<file path="src/rtl/product_accumulator_if.sv">
// Handshake bundle: product vector plus bias in from the product stage, saturated sums out
// to the activation stage.
interface product_accumulator_if #(
    parameter int unsigned PRODUCTS_W = 1296,
    parameter int unsigned BIAS_W     = 48,
    parameter int unsigned SUM_W      = 72
);
    logic [PRODUCTS_W-1:0] products_in;
    logic                  products_valid;
    logic                  products_ready;
    logic [BIAS_W-1:0]     bias;
    logic [SUM_W-1:0]      sum_out;
    logic                  sum_valid;
    logic                  sum_ready;

    modport master (
        output products_in, products_valid, bias, sum_ready,
        input  products_ready, sum_out, sum_valid
    );

    modport slave (
        input  products_in, products_valid, bias, sum_ready,
        output products_ready, sum_out, sum_valid
    );
endinterface

</file>
<file path="src/rtl/product_accumulator.sv">
// Sequential per-filter tap summation, LANES taps per cycle, seeded with the filter bias;
// each filter's total is saturated to SUM_WIDTH and held until the consumer takes it.
module product_accumulator #(
    parameter int unsigned WIDTH         = 3,
    parameter int unsigned HEIGHT        = 3,
    parameter int unsigned DEPTH         = 3,
    parameter int unsigned NUM_FILTER    = 3,
    parameter int unsigned PRODUCT_WIDTH = 16,
    parameter int unsigned BIAS_WIDTH    = 16,
    parameter int unsigned SUM_WIDTH     = 24,
    parameter int unsigned LANES         = 3
) (
    input logic                  clk,
    input logic                  rst,
    product_accumulator_if.slave bus
);
    localparam int unsigned N      = WIDTH * HEIGHT * DEPTH;
    localparam int unsigned IN_W   = (PRODUCT_WIDTH > BIAS_WIDTH) ? PRODUCT_WIDTH : BIAS_WIDTH;
    localparam int unsigned ACC_W  = IN_W + $clog2(N + 1) + 1;
    localparam int unsigned EXT_W  = (ACC_W > SUM_WIDTH) ? ACC_W : SUM_WIDTH;
    localparam int unsigned IDX_W  = $clog2(N + 1);
    localparam int unsigned VEC_W  = PRODUCT_WIDTH * N * NUM_FILTER;
    localparam int unsigned STEP_W = PRODUCT_WIDTH * LANES;
    localparam int unsigned OUT_W  = SUM_WIDTH * NUM_FILTER;

    localparam logic [IDX_W-1:0]        LAST_IDX = IDX_W'(N - LANES);
    localparam logic [IDX_W-1:0]        IDX_STEP = IDX_W'(LANES);
    localparam logic signed [EXT_W-1:0] SAT_MAX  = EXT_W'((64'sd1 <<< (SUM_WIDTH - 1)) - 64'sd1);
    localparam logic signed [EXT_W-1:0] SAT_MIN  = ~SAT_MAX;

    typedef enum logic [1:0] {
        IDLE,
        ACCUM,
        DONE
    } state_t;

    state_t                   state_q, state_d;
    logic [IDX_W-1:0]         idx_q, idx_d;
    logic [VEC_W-1:0]         prod_q, prod_d;
    logic signed [ACC_W-1:0]  acc_q [NUM_FILTER];
    logic signed [ACC_W-1:0]  acc_d [NUM_FILTER];
    logic signed [ACC_W-1:0]  lane_sum [NUM_FILTER];
    logic [OUT_W-1:0]         sum_q, sum_d;
    logic                     sum_valid_q, sum_valid_d;

    function automatic logic [SUM_WIDTH-1:0] saturate(input logic signed [ACC_W-1:0] a);
        logic signed [EXT_W-1:0] x;
        x = EXT_W'(a);
        if (x > SAT_MAX) begin
            return SAT_MAX[SUM_WIDTH-1:0];
        end
        if (x < SAT_MIN) begin
            return SAT_MIN[SUM_WIDTH-1:0];
        end
        return x[SUM_WIDTH-1:0];
    endfunction

    assign bus.products_ready = (state_q == IDLE) && !rst;
    assign bus.sum_out        = sum_q;
    assign bus.sum_valid      = sum_valid_q;

    // The product register shifts down one lane group per cycle, so the current taps of
    // filter n always sit at the bottom of that filter's slot.
    always_comb begin
        for (int n = 0; n < NUM_FILTER; n++) begin
            lane_sum[n] = '0;
            for (int l = 0; l < LANES; l++) begin
                lane_sum[n] = lane_sum[n]
                    + ACC_W'($signed(prod_q[(n * N + l) * PRODUCT_WIDTH +: PRODUCT_WIDTH]));
            end
        end
    end

    always_comb begin
        state_d     = state_q;
        idx_d       = idx_q;
        prod_d      = prod_q;
        acc_d       = acc_q;
        sum_d       = sum_q;
        sum_valid_d = sum_valid_q;

        case (state_q)
            IDLE: begin
                sum_valid_d = 1'b0;
                if (bus.products_valid && bus.products_ready) begin
                    prod_d = bus.products_in;
                    for (int n = 0; n < NUM_FILTER; n++) begin
                        acc_d[n] = ACC_W'($signed(bus.bias[n * BIAS_WIDTH +: BIAS_WIDTH]));
                    end
                    idx_d   = '0;
                    state_d = ACCUM;
                end
            end
            ACCUM: begin
                for (int n = 0; n < NUM_FILTER; n++) begin
                    acc_d[n] = acc_q[n] + lane_sum[n];
                end
                prod_d = prod_q >> STEP_W;
                idx_d  = idx_q + IDX_STEP;
                if (idx_q == LAST_IDX) begin
                    state_d     = DONE;
                    sum_valid_d = 1'b1;
                    for (int n = 0; n < NUM_FILTER; n++) begin
                        sum_d[n * SUM_WIDTH +: SUM_WIDTH] = saturate(acc_d[n]);
                    end
                end
            end
            DONE: begin
                if (bus.sum_ready) begin
                    state_d     = IDLE;
                    sum_valid_d = 1'b0;
                end
            end
            default: begin
                state_d = IDLE;
            end
        endcase
    end

    always_ff @(posedge clk) begin
        if (rst) begin
            state_q     <= IDLE;
            idx_q       <= '0;
            sum_q       <= '0;
            sum_valid_q <= 1'b0;
            for (int n = 0; n < NUM_FILTER; n++) begin
                acc_q[n] <= '0;
            end
        end else begin
            state_q     <= state_d;
            idx_q       <= idx_d;
            sum_q       <= sum_d;
            sum_valid_q <= sum_valid_d;
            acc_q       <= acc_d;
        end
    end

    // Tap data is only meaningful after an accept, so it carries no reset.
    always_ff @(posedge clk) begin
        prod_q <= prod_d;
    end
endmodule

</file>
<file path="src/flat_wrapper.sv">
// flat-port wrapper written by rule: the top's interface ports become plain ports
module product_accumulator_flat 
#(
    parameter int unsigned WIDTH         = 3,
    parameter int unsigned HEIGHT        = 3,
    parameter int unsigned DEPTH         = 3,
    parameter int unsigned NUM_FILTER    = 3,
    parameter int unsigned PRODUCT_WIDTH = 16,
    parameter int unsigned BIAS_WIDTH    = 16,
    parameter int unsigned SUM_WIDTH     = 24,
    parameter int unsigned LANES         = 3
)
  (clk, rst, bus_products_in, bus_products_valid, bus_bias, bus_sum_ready, bus_products_ready, bus_sum_out, bus_sum_valid);
  product_accumulator_if #(.PRODUCTS_W(((16) * (27) * (3))), .BIAS_W(((16) * (3))), .SUM_W((24) * (3))) bus_i ();
  input logic clk;
  input logic rst;
  input wire logic [$bits(bus_i.products_in)-1:0] bus_products_in;
  input wire logic [$bits(bus_i.products_valid)-1:0] bus_products_valid;
  input wire logic [$bits(bus_i.bias)-1:0] bus_bias;
  input wire logic [$bits(bus_i.sum_ready)-1:0] bus_sum_ready;
  output wire logic [$bits(bus_i.products_ready)-1:0] bus_products_ready;
  output wire logic [$bits(bus_i.sum_out)-1:0] bus_sum_out;
  output wire logic [$bits(bus_i.sum_valid)-1:0] bus_sum_valid;
  assign bus_i.products_in = bus_products_in;
  assign bus_i.products_valid = bus_products_valid;
  assign bus_i.bias = bus_bias;
  assign bus_i.sum_ready = bus_sum_ready;
  assign bus_products_ready = bus_i.products_ready;
  assign bus_sum_out = bus_i.sum_out;
  assign bus_sum_valid = bus_i.sum_valid;
  product_accumulator #(.WIDTH(WIDTH), .HEIGHT(HEIGHT), .DEPTH(DEPTH), .NUM_FILTER(NUM_FILTER), .PRODUCT_WIDTH(PRODUCT_WIDTH), .BIAS_WIDTH(BIAS_WIDTH), .SUM_WIDTH(SUM_WIDTH), .LANES(LANES)) u_core (.clk(clk), .rst(rst), .bus(bus_i));
endmodule
</file>
<file path="config.mk">
export PLATFORM = ihp-sg13g2
export DESIGN_NAME = product_accumulator_flat
export DESIGN_NICKNAME = d
export VERILOG_FILES = /design/src/rtl/product_accumulator_if.sv /design/src/rtl/product_accumulator.sv /design/src/flat_wrapper.sv
export SDC_FILE = /design/constraint.sdc
export NUM_CORES = 2
export LEC_CHECK = 0
export ABC_AREA = 1
export BUFFER_PORTS_ARGS = -buffer_cell sg13g2_buf_2
export CAP_MARGIN = 20
export CORE_ASPECT_RATIO = 1.2
export CORE_MARGIN = 25
export CORE_UTILIZATION = 40
export DETAILED_ROUTE_END_ITERATION = 6
export SLEW_MARGIN = 40
export SYNTH_ARGS = -nofsm -noshare
export SYNTH_HDL_FRONTEND = slang
export SYNTH_SLANG_ARGS = --single-unit
</file>
<file path="constraint.sdc">
create_clock -name clk -period 3.4 [get_ports clk]
set_clock_uncertainty 0.2 [all_clocks]
set_input_delay 0.34 -clock clk [delete_from_list [all_inputs] [get_ports clk]]
set_output_delay 0.34 -clock clk [all_outputs]
set_load 0.05 [all_outputs]
</file>
Word-level counts from Yosys, hierarchy flattened. Index checks and enable logic that the tools add are counted.

Flip-flop bits (word level): 1442. Input port bits: 1348. Output and inout bits: 74. Logic and storage cells: 86.

$add $sub $neg: 10. Order comparisons: 6. Eq/ne operators: 6. Multiplexer cells: 46. Reductions and logical operators: 10.

Operator list (number): $pmux 1296 s2 (1); $mux 1296 (1); $mux 24 (12); $pmux 66 s2 (1); $gt 22x24->1 const B (3); $lt 22x24->1 const B (3); $add 22x22->22 (3); $mux 66 (1); $add 17x16->18 (3); $add 16x16->17 (3); $mux 1 (23); $pmux 5 s2 (1); $mux 2 (3); $pmux 2 s3 (1); $reduce_and 3->1 (2); $add 5x2->5 const B (1); $eq 5x5->1 const B (1); $mux 5 (1); $ne 2x2->1 const B (2); $reduce_and 2->1 (2); $pmux 1 s3 (1); $reduce_bool 3->1 (1); $eq 2x1->1 const B (1); $eq 2x2->1 const B (1); 5 further kinds (6).

Logic depth before layout (Yosys ltp).
Depth after elaboration: 12. Gate-level depth with buffers: 40. Depth with buffers taken out: 38.

Worst setup path before layout. Ideal clock, no wire load.

Path kind: register -> register. From: register u_core.prod_q[449]. To: register u_core.acc_q[43] (netlist name). Library setup time: 0.124 ns. Arrival: 2.570 ns. Data required time: 3.076 ns. Path slack: 0.507 ns. Cell stages (with the launch flop): 33. Buffers on the path: 3. Period minus slack after synthesis: 2.893 ns. Cell sequence: dfrbpq_1 -> buf_8 -> xnor2_1 -> xnor2_1 -> nand2b_1 -> o21ai_1 -> nand2_2 -> nand3_1 -> nand3_1 -> nand2_2 -> nand3_1 -> nand2_2 -> nand2_2 -> nand2_2 -> nand2_1 -> nand2_2 -> nand3_1 -> nand2_2 -> nand3_1 -> nand2_2 -> nand3_1 -> buf_2 -> nand3_1 -> nand2_2 -> buf_4 -> xnor2_1 -> nor2_2 -> nand3_1 -> nand2_2 -> nand3_1 -> nand3_1 -> nand3_1 -> a21oi_1.

Longest elaborated chain between the ends: 4.

Ends and longest elaborated chain: from (decl) (RTL line product_accumulator.sv:39) `logic [VEC_W-1:0] prod_q, prod_d;`; from (signal assigned) (RTL line product_accumulator.sv:140) `prod_q <= prod_d;`; $add 16x16->17 (RTL line product_accumulator.sv:69) `+ ACC_W'($signed(prod_q[(n * N + l) * PRODUCT_WIDTH +: PRODUCT_WIDTH]));`; $add 17x16->18 (RTL line product_accumulator.sv:69); $add 22x22->22 (RTL line product_accumulator.sv:96) `acc_d[n] = acc_q[n] + lane_sum[n];`; $pmux 66 s2 (RTL line product_accumulator.sv:82) `case (state_q)`; to (signal, indexed assignment) (RTL line product_accumulator.sv:127) `acc_q[n] <= '0;`; to (signal assigned) (RTL line product_accumulator.sv:134) `acc_q <= acc_d;`; to (decl) (RTL line product_accumulator.sv:40) `logic signed [ACC_W-1:0] acc_q [NUM_FILTER];`.

Every way passes these cells. A chain may end at the register's enable or synchronous reset.

Worst setup path after layout.
From: register u_core.prod_q[1]. To: register u_core.acc_q[64] (netlist name).

Same word-level chain as after synthesis.

==> flow_summary.json <==
{
  "status": "finished with violations",
  "violations": "fanout limit",
  "place_area_sq_um": 159000,
  "die_y_um": 684,
  "track_usage_pct": 14.8,
  "max_freq_mhz": 298,
  "cp_num_buf_inv": 2,
  "htreeDepth": 5,
  "ys_ff_latch": 1436,
  "finalMaxSlewViolations": 0,
  "worst_slew_pin_slew_ns": 0.596,
  "grt_overflow": 0,
  "ant_nets": 0,
  "ys_dominant_reg_cell": "dfrbpq_1",
  "synth.distinct_cells": 32,
  "post-route-period-util_pct": 98.7,
  "core_region_area_sq_um": 333000,
  "final_area_sq_um": 193000,
  "worstPathRequired_ns": 3.51,
  "die_x_um": 578,
  "syn_to_final_growth_pct": 44.0,
  "well_tap_count": 0,
  "cts_tree": "done",
  "boundaryPins": 1422,
  "drt_iter0_drc": 7327,
  "critPathMaxStageDelay_ns": 0.20,
  "die-area_sq_um": 395000,
  "ys_seq_area_share_pct": 52.6,
  "grt_pass1_wl_um": 652000,
  "syn-cell-area_sq_um": 134000,
  "portBuffers": 1421,
  "numCtsBuffers": 229,
  "hold_viol_final": 0,
  "vias": 80500,
  "hpwl_um": 359000,
  "viasPerCell": 5.93,
  "path_max_fanout": 4,
  "hold_path_class": "reg -> reg",
  "cpMostUsedCell": "nand2_2",
  "first_pass_iters": 5,
  "ys.warnings.count": 1,
  "vdd_drop_max_mv": 14.8,
  "fin_crit_ns": 3.36,
  "wl_um": 473000,
  "hold_slack_ns": 0.0949,
  "avgSynthCellArea_sq_um": 15.2,
  "p_total_w": 0.0595,
  "post_drt_wl_per_cell_um": 34.9,
  "fin_setup_tns_ns": 0,
  "pwr_density_cell_nw_per_um2": 309,
  "drv_fanout": 1,
  "crit_family": "simple AND/OR/NAND/NOR gates",
  "clk_latency_ns": 0.45,
  "syn_inst": 8811,
  "start_util_pct": 40.2,
  "startpoint_type": "flip-flop",
  "rsz0062_at_grt": "yes",
  "crit_slowest_cell": "dfrbpq_2",
  "cts_sinks": 1436,
  "row_count": 167,
  "relSlewSlack_pct": 76.2,
  "drive_above_1_share_pct": 13.7,
  "grt_antenna_before_repair": 13,
  "cts_buffer_depth": 4,
  "crit_path_end_kind": "flip-flop",
  "leakage_nw": 10400,
  "grt_pass1_vias": 77800,
  "root_buffer": "buf_16",
  "critPathArrivalTime_ns": 3.47,
  "clk_pin_slew_worst_paths_ns": 0.03,
  "nets": 14900,
  "gp_congestion": 0.686,
  "setup_viol": 0,
  "worstSetupPathType": "reg -> reg",
  "grt_max_degree": 17,
  "drc": 0,
  "cap_viol_max_count": 0
}
## path summary, 6_finish.rpt
kind	start	endpoint	slack (ns)	depth (start not counted)
worst min register to register	u_core.idx_q[4]	u_core.idx_q[4]	0.09	1
worst min-delay path	u_core.idx_q[4]	u_core.idx_q[4]	0.09	1
worst max-delay path	u_core.prod_q[1]	u_core.acc_q[64]	0.04	29
worst max register to register	u_core.prod_q[1]	u_core.acc_q[64]	0.04	29
## metal layers
layer,vias up,GRT usage [%],wire [um]
Metal1,38400,-,-
Metal2,37400,35.1,225000
Metal3,4562,22.1,196000
Metal4,150,3.01,48000
Metal5,-,0.308,3450
## power breakdown
| group | total [W] | switching, W | internal (W) |
|---|---|---|---|
| Clock | 0.0158 | 0.00546 | 0.0103 |
| Sequential | 0.0283 | 0.00151 | 0.0268 |
| Combinational | 0.0154 | 0.00861 | 0.00681 |
| Total | 0.0595 | 0.0156 | 0.0439 |
## sequential cells by signal, indices dropped and copies added (netlist names)
name and cells:
u_core.acc_q 66, u_core.bus.sum_valid 1, u_core.bus.sum_out 66, u_core.state_q 2, u_core.prod_q 1296, u_core.idx_q 5
## cell families after synthesis
| logic type | after synthesis | synth area share, % |
|---|---|---|
| other | 1 | 0.00543 |
| buffers and inverters | 970 | 5.11 |
| AO/OA/AOI/OAI | 2963 | 20.3 |
| AND/OR/NAND/NOR | 3232 | 19.7 |
| XOR/XNOR | 209 | 2.27 |
| flip-flops | 1436 | 52.6 |
## through the flow
stage	util [%]	worst slack, ns	std cells
4_1_cts	57.7	0.0198	13500
6_report	57.9	0.0433	13600
2_1_floorplan	-	0.507	10200
3_5_place_dp	47.8	-0.0826	11900
3_3_place_gp	47.8	0.0862	11900
5_1_grt	57.9	-0.225	13600
## repair_timing
| action | 4_1_cts | 5_1_grt |
|---|---|---|
| hold endpoints to repair | 1343 | 0 |
| hold buffers | 1344 | 0 |
| setup buffers | 12 | 66 |
| pin swaps | 9 | 56 |
| resized for setup | 0 | 52 |
| setup endpoints to repair | 7 | 31 |
## area by class of cell
class                           count  area, sq um
Inverter                          242         1330
Sequential cell                  1436        70400
Fill cell                       17000       140000
Clock inverter                      1         5.44
Tie cell                         1436        10400
Antenna cell                        9         49.0
Multi-Input combinational cell   6404        56700
Clock buffer                      242        11000
Timing Repair Buffer             3806        42700
## cells in the mapped netlist, types with 3 or more instances
| library cell | count | area share [%] |
|---|---|---|
| nand2_2 | 71 | 0.58 |
| nand3b_1 | 3 | 0.028 |
| a21o_1 | 56 | 0.53 |
| a21oi_1 | 1413 | 9.6 |
| a221oi_1 | 11 | 0.12 |
| buf_4 | 8 | 0.087 |
| nor3_1 | 6 | 0.041 |
| xor2_1 | 88 | 0.95 |
| nand2b_1 | 1212 | 8.2 |
| inv_1 | 237 | 0.96 |
| and2_1 | 16 | 0.11 |
| or2_1 | 7 | 0.047 |
| buf_8 | 9 | 0.16 |
| dfrbpq_1 | 1436 | 53 |
| o21ai_1 | 1474 | 10 |
| xnor2_1 | 121 | 1.3 |
| inv_2 | 5 | 0.027 |
| buf_1 | 703 | 3.8 |
| a21oi_2 | 7 | 0.076 |
| nand4_1 | 3 | 0.024 |
| nor2b_1 | 61 | 0.41 |
| nand2_1 | 396 | 2.1 |
| nand3_1 | 126 | 0.85 |
| nor2_1 | 1322 | 7.2 |
| nor2_2 | 4 | 0.033 |
| buf_2 | 8 | 0.054 |
## layout by cell type, fill, tap and decap left out, drive strengths merged, types with 243 or more instances in the layout
| cell type | instances |
|---|---|
| dfrbpq | 1436 |
| inv | 243 |
| dlygate4sd3 | 1344 |
| o21ai | 1474 |
| nand2b | 1214 |
| buf | 2704 |
| nor2 | 1326 |
| nand2 | 467 |
| a21oi | 1420 |
| tiehi | 1436 |
No activity file was read; power rests on OpenSTA's default activity.
